**config.mk**
```make
export PLATFORM = asap7
export DESIGN_NAME = sys_debug_scanner
export DESIGN_NICKNAME = d
export VERILOG_FILES = /design/src/rtl/sys_debug_scanner.sv
export SDC_FILE = /design/constraint.sdc
export NUM_CORES = 1
export LEC_CHECK = 0
export BUFFER_PORTS_ARGS = -buffer_cell BUFx2_ASAP7_75t_R
export CORE_MARGIN = 2
export CORE_UTILIZATION = 60
export CORNER = BC
export CTS_CLUSTER_DIAMETER = 5
export CTS_CLUSTER_SIZE = 20
export DETAILED_ROUTE_END_ITERATION = 8
export PLACE_DENSITY = 0.81
export SETUP_SLACK_MARGIN = 30.0
export SYNTH_ARGS = -nofsm -noshare
export SYNTH_HDL_FRONTEND = slang
export SYNTH_SLANG_ARGS = --single-unit
```
**constraint.sdc**
```tcl
# times in ps, capacitances in fF
create_clock -name SYS_clk -period 625 [get_ports SYS_clk]
set_input_delay 93.75 -clock SYS_clk [delete_from_list [all_inputs] [get_ports SYS_clk]]
set_output_delay 93.75 -clock SYS_clk [all_outputs]
set_load 2 [all_outputs]
```
**src/rtl/sys_debug_scanner.sv**
```systemverilog
// Debug scanner: optional PC load, steps SYS output_sel through every view, snapshots the
// LED word per view and streams the snapshot out over valid/ready. Optional: DBG_FREEZE_EN.
module sys_debug_scanner #(
    parameter int NUM_SEL    = 8,
    parameter int SETTLE_CYC = 2,
    parameter int LED_W      = 27
) (
    input  logic             SYS_clk,
    input  logic             SYS_reset,
    input  logic             DBG_start,
    input  logic             DBG_load_req,
    input  logic [7:0]       DBG_pc_val,
    output logic [7:0]       DBG_output_sel,
    output logic             DBG_load,
    output logic [7:0]       DBG_pc_val_out,
    input  logic [LED_W-1:0] DBG_leds_in,
    output logic             DBG_busy,
    output logic             DBG_word_valid,
    input  logic             DBG_word_ready,
    output logic [2:0]       DBG_word_sel,
    output logic [LED_W-1:0] DBG_word_data,
    output logic             DBG_done
);

`ifdef DBG_FREEZE_EN
    typedef enum logic [2:0] {IDLE, LOAD, PREP, CAPTURE, DRAIN} state_t;
    localparam state_t SCAN_ENTRY = PREP;
`else
    typedef enum logic [1:0] {IDLE, LOAD, CAPTURE, DRAIN} state_t;
    localparam state_t SCAN_ENTRY = CAPTURE;
`endif

    localparam int             SW          = (SETTLE_CYC > 1) ? $clog2(SETTLE_CYC) : 1;
    localparam logic [SW-1:0]  SETTLE_LAST = SW'(SETTLE_CYC - 1);
    localparam logic [2:0]     SEL_LAST    = 3'(NUM_SEL - 1);
    localparam logic [3:0]     WORD_END    = 4'(NUM_SEL);

    state_t            state_q, state_d;
    logic [2:0]        sel_q;
    logic [SW-1:0]     settle_q;
    logic [3:0]        idx_q;
    logic [7:0]        pc_q;
    logic [LED_W-1:0]  snap_q [NUM_SEL];
    logic              settle_done;
`ifdef DBG_FREEZE_EN
    logic [7:0]        frozen_q;
`endif

    assign settle_done = (settle_q == SETTLE_LAST);
    assign DBG_busy    = (state_q != IDLE);

    // NOTE: every output and state_d gets a default first so no path through the case infers a latch.
    always_comb begin
        state_d        = state_q;
        DBG_output_sel = '0;
        DBG_load       = 1'b0;
        DBG_pc_val_out = '0;
        DBG_word_valid = 1'b0;
        DBG_word_sel   = '0;
        DBG_word_data  = '0;
        DBG_done       = 1'b0;
        case (state_q)
            IDLE: begin
                if (DBG_start) state_d = DBG_load_req ? LOAD : SCAN_ENTRY;
            end
            LOAD: begin
                DBG_load       = 1'b1;
                DBG_pc_val_out = pc_q;
                state_d        = SCAN_ENTRY;
            end
`ifdef DBG_FREEZE_EN
            PREP: begin
                // View 7 exposes the PC on leds[15:8]; it is captured as the frozen PC.
                DBG_output_sel = 8'd7;
                state_d        = CAPTURE;
            end
`endif
            CAPTURE: begin
                DBG_output_sel = {5'b0, sel_q};
`ifdef DBG_FREEZE_EN
                DBG_load       = 1'b1;
                DBG_pc_val_out = frozen_q;
`endif
                if (settle_done && sel_q == SEL_LAST) state_d = DRAIN;
            end
            DRAIN: begin
                // idx_q == WORD_END marks the one-cycle done slot after the last transfer.
                if (idx_q == WORD_END) begin
                    DBG_done = 1'b1;
                    state_d  = IDLE;
                end else begin
                    DBG_word_valid = 1'b1;
                    DBG_word_sel   = idx_q[2:0];
                    DBG_word_data  = snap_q[idx_q[2:0]];
                end
            end
            default: state_d = IDLE;
        endcase
    end

    // NOTE: sequential state uses non-blocking assignments so every register samples pre-edge values.
    always_ff @(posedge SYS_clk or posedge SYS_reset) begin
        if (SYS_reset) begin
            state_q  <= IDLE;
            sel_q    <= '0;
            settle_q <= '0;
            idx_q    <= '0;
            pc_q     <= '0;
`ifdef DBG_FREEZE_EN
            frozen_q <= '0;
`endif
            // NOTE: the snapshot buffer is reset so a discarded partial scan can never leak out later.
            for (int i = 0; i < NUM_SEL; i++) snap_q[i] <= '0;
        end else begin
            state_q <= state_d;
            if (state_q == IDLE && DBG_start) pc_q <= DBG_pc_val;
`ifdef DBG_FREEZE_EN
            if (state_q == PREP) frozen_q <= DBG_leds_in[15:8];
`endif
            if (state_q == CAPTURE) begin
                if (settle_done) begin
                    snap_q[sel_q] <= DBG_leds_in;
                    settle_q      <= '0;
                    sel_q         <= sel_q + 3'd1;
                end else begin
                    settle_q <= settle_q + SW'(1);
                end
            end else begin
                sel_q    <= '0;
                settle_q <= '0;
            end
            if (state_q == DRAIN) begin
                if (idx_q != WORD_END && DBG_word_ready) idx_q <= idx_q + 4'd1;
            end else begin
                idx_q <= '0;
            end
        end
    end

endmodule

```
# Yosys cells after proc, flatten, opt, wreduce, memory -nomap -nowiden
# Cells that the tools add are included.
[totals]
register_bits = 234
input_bits = 40
out_inout_bits = 50
wordCells = 68
[classes]
add_sub_neg = 3
magnitude_cmp = 3
n_eq_ne = 11
n_mux = 28
bitwise = 2
reduce_logical = 8
[op_table]
columns = ["op", "n"]
rows = [
  ["216-bit bitwise mux", 1],
  ["27-bit 2-to-1 mux", 5],
  ["27-bit binary-select mux with 3-bit select", 1],
  ["27-bit demux with 3-bit select", 1],
  ["3-bit 2-to-1 mux", 5],
  ["4-bit greater-or-equal comparator (second input constant)", 2],
  ["2-bit 2-to-1 mux", 4],
  ["4-bit 2-to-1 mux", 2],
  ["8-bit 2-to-1 mux", 1],
  ["2-bit inequality test (second input constant)", 4],
  ["3-bit NOT with 4-bit output", 2],
  ["2-bit case mux with 4 select lines", 1],
  ["1-bit 2-to-1 mux", 7],
  ["4-bit by 1-bit adder with 4-bit output (second input constant)", 1],
  ["2-bit == test (second input constant)", 2],
  ["4-bit == test (second input constant)", 1],
  ["1-bit logical AND", 4],
  ["4-bit by 1-bit < comparator with 1-bit output (second input constant)", 1],
  ["4-bit inequality test (second input constant)", 1],
  ["3-bit by 1-bit adder with 3-bit output (second input constant)", 1],
  ["3-bit == test (second input constant)", 1],
  ["3-bit AND reduction", 1],
  ["2-bit by 1-bit == test with 1-bit output (second input constant)", 1],
  ["2-bit zero test", 1],
  ["other kinds (4)", 4],
]

# Depth between registers and ports, before layout
# Gate-level depths: netlist of the first run.
[logic_depth]
depth_word = 6
mapped_depth = 7
depth_no_buf = 4

# Worst setup path after synthesis of the first run
# No wires, ideal clock.
[synth_timing]
kind = "register -> output"
startpoint = "register idx_q[2]"
endpoint = "output port DBG_word_data[10]"
arrival_time_ps = 162.0
t_required_ps = 531.2
setup_slack_ps = 369.3
path_stages_with_launch = 6
path_cell_list = "DFFASRHQNx1 > BUFx4f > NOR2x2 > BUFx3 > AOI22x1 > OA211x2"
[synth_between]
elab_chain_cells = 6
word_cells_on_any_way = 7
classes_between = "1 x eq/ne; 5 x mux; 1 x bitwise"
[synth_rtl]
columns = ["item", "line_no", "rtl"]
rows = [
  ["start, declared", "41", "logic [3:0] idx_q;"],
  ["start signal, assigned", "133", "if (idx_q != WORD_END && DBG_word_ready) idx_q <= idx_q + 4'd1;"],
  ["3-bit NOT with 4-bit output (implied by the code)", "94", "DBG_word_data = snap_q[idx_q[2:0]];"],
  ["27-bit binary-select mux with 3-bit select", "94", ""],
  ["27-bit 2-to-1 mux (implied by the code) (2 in a row)", "94", ""],
  ["27-bit 2-to-1 mux *", "88", "if (idx_q == WORD_END) begin"],
  ["27-bit 2-to-1 mux *", "62", "case (state_q)"],
  ["end, declared", "21", "output logic [LED_W-1:0] DBG_word_data,"],
]
# Every way passes the cells marked *; elsewhere a longest branch is shown, timed or not. The select of a mux whose other input is x is not followed.

# Worst setup path after layout of the first run
[layout_timing]
startpoint = "register idx_q[2]"
endpoint = "output port DBG_word_data[15]"
# Same word-level chain as after synthesis.

==> results.cfg, run 1 <==
[die]
coreArea_um2 = 295
ioPinCount = 90
fp.dieH_um = 21.4
die_area_um2 = 460
num_rows = 63
dieWidth_um = 21.4
start_util = 0.619

[run]
maxCapViolCount = 0

[logic_synthesis]
synth.distinct_cells = 30
synth-main-ff-cell = DFFASRHQNx1
synth_seq_area_share = 0.486
synth_area_leaders = DFFASRHQNx1 (49%), OA21x2 (13%), NAND2x1 (8.4%)
synthesis.area_um2 = 182
ys_seq_elements = 234
syn_inst = 1243
ys_async_sr_fraction = 1.00
synth_area_leader_cell = DFFASRHQNx1
yosys.area.top_type_share = 0.486
yosysWarnings = 1
syn_area_per_cell_um2 = 0.147

[final_layout]
area_delta_synth_final_pct = 11.4
nFillCells = 1536
ff_latch_area_um2 = 88.7
fin_cells = 1657
multi_input_area_um2 = 79.1
final_cell_mix = DFFASRHQNx1 (234), TIEHIx1 (234), OA21x2 (225)
final_nets = 1547
insertedDiodeCount = 0
drive_above_1_share = 0.357
fin_util = 0.689

[grt]
grtUsageTotal = 0.0986
grt_max_degree = 140
grt_pass1_wl_um = 5990
grt_remaining_overflow = 0
first_global_vias = 11300

[timing]
slew_violations = 0
tns_ps = 0
fmax_ghz = 2.14
post-route-min-period_ps = 467
hold_viol_final = 0
worstMarginPinSlew_ps = 243
rsz0062_at_grt = no
finalCritPeriodShare = 0.746
whs_ps = 28.0
finalClockSkew_ps = 4.67
setup_viol = 0
relSlewSlack = 0.240

[clock_tree]
clk_latency_ps = 69
cts_sinks = 234
holdBufCountCts = 0
post-cts-setup-buffer-count = 0
htreeDepth = 2
cts_buffer_depth = 3
clkTransAtPathRegs_ps = 12
clockRootBuffer = BUFx4
cts_resized = 0
cts_buffers = 36
cts_tree = done

[worst_setup_path]
required_ps = 531
arrival_ps = 373
cp-end-kind = primary output
crit_fanout = 27
path_class = flop to primary output
critPathLaunchType = flop

[status]
status = completed

[placed_design]
gp_congestion = 0.544
dp.cells = 1593
port_buffers = 84
dp_hpwl_um = 2240

[route]
viasPerCell = 7.57
wl_per_cell_um = 2.32
first_iter_violations = 386
drtAntennaViolNets = 0
wl_m4_um = 523
wl_m2_um = 1330
route.m3.wl_um = 1890
drcViolationCount = 0
vias = 12500
highest_layer = M5
detail_route.first_pass.iterations = 4
wirelength_um = 3840

[power]
ir_drop_mv = 3.77
p_leak_nw = 101
p_per_area_mw_per_mm2 = 11300

[worst_hold_path]
hold_class = input pin to async pin
==> state kept, by name (all words and copies together), names as in the netlist <==
signal,count
idx_q,4
pc_q,8
sel_q,3
settle_done,1
snap_q,216
state_q,2
==> synth_stat cells, types with 4 or more instances <==
master / number
DFFASRHQNx1: 234
OA21x2: 225
NAND2x1: 176
INVx1: 91
AND2x2: 89
OR3x1: 83
AO21x1: 82
OA211x2: 54
BUFx2: 45
BUFx3: 35
OAI21x1: 28
AOI22x1: 27
BUFx6f: 16
NOR2x1: 12
AND3x1: 9
BUFx12f: 6
NOR2x2: 5
OR4x1: 4
OR5x1: 4
==> kinds of logic (layout without fill, tap and decap cells) <==
group / Yosys count / in the layout / synth area share
simple gates: 387 / 387 / 0.189
other cells: 2 / 239 / 0.000480
compound gates: 419 / 419 / 0.242
xor+xnor: 3 / 3 / 0.00264
flops: 234 / 234 / 0.486
buf+inv: 198 / 249 / 0.0802
==> worst paths after layout <==
kind / from / to / slack (ps) / cells after the start
max in group asynchronous: SYS_reset / snap_q[44] / 452 / 5
min: SYS_reset / snap_q[195] / 28 / 2
min in group SYS_clk: DBG_pc_val[5] / pc_q[5] / 38 / 2
max: idx_q[2] / DBG_word_data[15] / 158 / 5
max reg2reg: state_q[0] / snap_q[165] / 277 / 4
min reg2reg: snap_q[49] / snap_q[49] / 47 / 2
==> metrics by stage <==
stage / power, mW / area [um2] / setup WS, ps
finish: 2.30 / 203 / 158
global route: 2.37 / 203 / 151
CTS: 2.30 / 203 / 168
detailed placement: 1.73 / 193 / 240
global placement: 1.72 / 193 / 241
floorplan: 1.64 / 193 / 86.8
==> cell type report <==
class,count,area share
flip-flops and latches,234,0.436
multi-input cells,809,0.389
tie cells,239,0.0514
clock buffers,49,0.0392
repair buffers,93,0.0372
inverters,94,0.0207
well taps,126,0.0181
clock inverters,13,0.00782
==> power breakdown <==
part	internal (mW)	switching, mW
clock network	0.338	0.233
registers	0.700	0.112
logic	0.513	0.408
==> worst max-delay path, stage by stage (launching register included) <==
cell	delay, ps
DFFASRHQNx1	104
INVx1	34
AND2x2	67
AOI22x1	14
OA211x2	34
BUFx2	17
==> per-layer routing <==
layer  vias up  track usage
M7           -            0
M6           0            0
M5           0       0.0187
M4          97       0.0275
M3         992        0.200
M2        6997        0.236
M1        4457            -
(Power assumes the default switching activity.)
==> run 2: changes to the inputs <==
Clock period 625 ps to 490 ps, I/O delays scaled along.
==> results.cfg, run 2 (synthesized netlist as in run 1, its figures left out) <==
[timing]
post-route-min-period_ps = 415
finalCritPeriodShare = 0.846
tns_ps = 0
slew_violations = 0
final.setup.worst_slack_ps = 75.4
worstMarginPinSlew_ps = 239
relSlewSlack = 0.252
whs_ps = 11.5
finalClockSkew_ps = 4.07
fmax_ghz = 2.41
hold_viol_final = 0
rsz0062_at_grt = no
setup_viol = 0

[die]
fp.dieH_um = 21.4
dieWidth_um = 21.4
coreArea_um2 = 295
start_util = 0.619
die_area_um2 = 460
num_rows = 63
ioPinCount = 90

[worst_hold_path]
hold_class = input pin to async pin

[final_layout]
final_design_area_no_fill_um2 = 203
largest_reg_flops = 216
largest_register = snap_q
drive_above_1_share = 0.357
fin_cells = 1657
biggestRegsByFlops = snap_q: 216 flops, pc_q: 8 flops, idx_q: 4 flops
area_delta_synth_final_pct = 11.2
final_cell_mix = DFFASRHQNx1 (234), TIEHIx1 (234), OA21x2 (225)
final_nets = 1546
insertedDiodeCount = 0
fin_util = 0.688

[placed_design]
gp_congestion = 0.536
dpl-instance-area_um2 = 193
dpl_worst_slack_ps = 146
dp.cells = 1596
dp_hpwl_um = 2210
port_buffers = 84

[power]
p_leak_nw = 101
power_mw = 2.96
p_per_area_mw_per_mm2 = 14600
ir_drop_mv = 4.89

[clock_tree]
cts_sinks = 234
htreeDepth = 2
holdBufCountCts = 0
cts_tree = done
clockRootBuffer = BUFx4
cts_resized = 0
post-cts-setup-buffer-count = 0
clkTransAtPathRegs_ps = 12
clk_latency_ps = 69
cts_buffer_depth = 3
cts_buffers = 34

[worst_setup_path]
timing.rr.start = state_q[0]
cp-end-kind = primary output
crit_fanout = 28
reg2reg_depth = 4
path_class = flop to primary output
r2r-end = snap_q[118]
critPathLaunchType = flop
reg2reg_slack_ps = 165
arrival_ps = 341
required_ps = 417

[grt]
first_global_vias = 11400
grt_busiest_layer = M2
grtUsagem3 = 0.202
grt_use_m2 = 0.250
m4_usage = 0.0348
grt_max_degree = 140
grtUsageTotal = 0.102
grt_remaining_overflow = 0
grt_pass1_wl_um = 6200

[route]
detail_route.first_pass.iterations = 4
wirelength_um = 3930
first_iter_violations = 410
wl_per_cell_um = 2.37
drtAntennaViolNets = 0
viasPerCell = 7.63
drcViolationCount = 0
vias = 12600

[status]
status = completed

[run]
maxCapViolCount = 0
run 2: layout make-up:
type                            instances  area, um2
Clock inverter                          8      0.948
Sequential cell                       234       88.7
Clock buffer                           53       8.47
Tie cell                              239       10.5
Inverter                               94       4.21
Tap cell                              126       3.67
Fill cell                            1525       92.1
Timing Repair Buffer                   94       7.17
Multi-Input combinational cell        809       79.1
run 2: worst max path at each step:
stage | startpoint | end | slack, ps | cells past startpoint
floorplan | SYS_reset | idx_q[0] | 199 | 1
global placement | idx_q[0] | DBG_word_data[10] | 149 | 5
detailed placement | idx_q[0] | DBG_word_data[10] | 146 | 5
CTS | idx_q[0] | DBG_word_data[10] | 72 | 5
global route | idx_q[0] | DBG_word_data[10] | 64 | 5
finish | idx_q[2] | DBG_word_data[10] | 75 | 5
run 2: routing by layer:
layer | up-vias | wire [um] | share of wire
M7 | - | 0 | 0
M6 | 0 | 0 | 0
M5 | 0 | 86 | 0.022
M4 | 98 | 615 | 0.16
M3 | 1060 | 1890 | 0.48
M2 | 7030 | 1340 | 0.34
M1 | 4456 | - | -
run 2: power breakdown:
| group | switching (mW) | internal, mW |
|---|---|---|
| Clock | 0.290 | 0.448 |
| Combinational | 0.525 | 0.657 |
| Sequential | 0.143 | 0.893 |
| Total | 0.959 | 2.00 |
run 2: critical path, cell delays in order (launching register included):
cell and delay, ps:
DFFASRHQNx1 45, BUFx3 46, NOR2x2 89, AOI22x1 21, OA211x2 33, BUFx2 17
==> run 3: changes to the inputs <==
Settings changed: CORE_UTILIZATION 60 to 55, PLACE_DENSITY 0.81 to 0.78.
Clock period 490 ps to 380 ps, I/O delays scaled along.
==> results.cfg, run 3 (synthesized netlist as in run 1, its figures left out) <==
[status]
status = completed

[power]
p_leak_nw = 104
power_mw = 3.79
p_per_area_mw_per_mm2 = 18400
ir_drop_mv = 4.58

[placed_design]
dpl-instance-area_um2 = 195
dp_hpwl_um = 2320
port_buffers = 84
gp_congestion = 0.552
dp.cells = 1614
dpl_worst_slack_ps = 91.4

[grt]
grtUsageTotal = 0.0960
grt_pass1_wl_um = 6190
grt_remaining_overflow = 0
first_global_vias = 11500
grt_max_degree = 87

[clock_tree]
cts_sinks = 234
htreeDepth = 2
clk_latency_ps = 68
cts_buffer_depth = 3
clkTransAtPathRegs_ps = 10
cts_tree = done
clockRootBuffer = BUFx4
cts_buffers = 35

[worst_setup_path]
cpPeakStageDelay_ps = 57
critPathLaunchType = flop
path_class = flop to primary output
arrival_ps = 286
required_ps = 323
crit_slowest_cell = DFFASRHQNx1
cp-end-kind = primary output
crit_fanout = 44
crit_chain = BUFx3 > BUFx6f > AND2x2 > AO21x1 > AOI22x1 > OA211x2 > BUFx2

[final_layout]
largest_reg_flops = 216
biggestRegsByFlops = snap_q: 216 flops, pc_q: 8 flops, idx_q: 4 flops
nFillCells = 1662
fin_cells = 1693
insertedDiodeCount = 0
largest_register = snap_q
final_design_area_no_fill_um2 = 206
final_nets = 1576
fin_util = 0.636
final_cell_mix = DFFASRHQNx1 (234), TIEHIx1 (234), OA21x2 (225)
area_delta_synth_final_pct = 12.7
drive_above_1_share = 0.366

[die]
coreArea_um2 = 323
ioPinCount = 90
dieWidth_um = 22.2
start_util = 0.564
num_rows = 66
die_area_um2 = 493
fp.dieH_um = 22.2

[timing]
tns_ps = 0
slew_violations = 0
rsz0062_at_grt = no
fmax_ghz = 2.92
finalClockSkew_ps = 3.87
worstMarginPinSlew_ps = 166
setup_viol = 0
whs_ps = 6.23
final.setup.worst_slack_ps = 37.0
finalCritPeriodShare = 0.903
post-route-min-period_ps = 343
relSlewSlack = 0.481
hold_viol_final = 0

[route]
wl_per_cell_um = 2.34
drtAntennaViolNets = 0
wirelength_um = 3970
viasPerCell = 7.51
first_iter_violations = 363
drcViolationCount = 0
vias = 12700
detail_route.first_pass.iterations = 4

[worst_hold_path]
hold_class = input pin to flop

[run]
maxCapViolCount = 0
[run 3: critical path, delay by kind of cell, from the launching register on]
kind                   cells  cell delay [ps]
AO/OA/AOI/OAI              3               50
buffers and inverters      3               56
flip-flops                 1               57
AND/OR/NAND/NOR            1               31
[run 3: worst paths after layout]
kind	from	end	slack [ps]	cells after the start
worst max register to register	state_q[0]	snap_q[170]	108	5
worst min-delay path	DBG_start	state_q[1]	6	3
max in group asynchronous	SYS_reset	snap_q[73]	254	4
worst min register to register	snap_q[32]	snap_q[32]	47	2
min in group asynchronous	SYS_reset	snap_q[191]	7	3
worst max-delay path	idx_q[0]	DBG_word_data[10]	37	7
[run 3: what timing repair did]
| action | CTS | global route |
|---|---|---|
| endpoints found under the setup margin | 27 | 12 |
| setup buffers | 4 | 4 |
| hold buffers | 3 | 6 |
| endpoints found under the hold margin | 5 | 6 |
| resized for setup | 1 | 0 |
| cloned | 0 | 0 |
[run 3: final cells by class]
cell class | instances | area [um2] | area share
Inverter | 94 | 4.21 | 0.0205
Timing Repair Buffer | 123 | 9.99 | 0.0486
Tap cell | 132 | 3.85 | 0.0187
Multi-Input combinational cell | 809 | 79.1 | 0.385
Sequential cell | 234 | 88.7 | 0.432
Clock buffer | 48 | 7.81 | 0.0380
Tie cell | 239 | 10.5 | 0.0509
Clock inverter | 14 | 1.41 | 0.00688
[run 3: per-layer routing]
| metal | vias up | wire length [um] | track usage |
|---|---|---|---|
| M7 | - | 0 | 0 |
| M6 | 0 | 0 | 0 |
| M5 | 0 | 100 | 0.0171 |
| M4 | 112 | 599 | 0.0293 |
| M3 | 1015 | 1920 | 0.192 |
| M2 | 7069 | 1350 | 0.230 |
| M1 | 4516 | - | - |
[run 3: where the power goes]
group	internal, mW	switching (mW)
clock	0.547	0.390
sequential	1.15	0.184
combinational	0.842	0.676
total	2.54	1.25
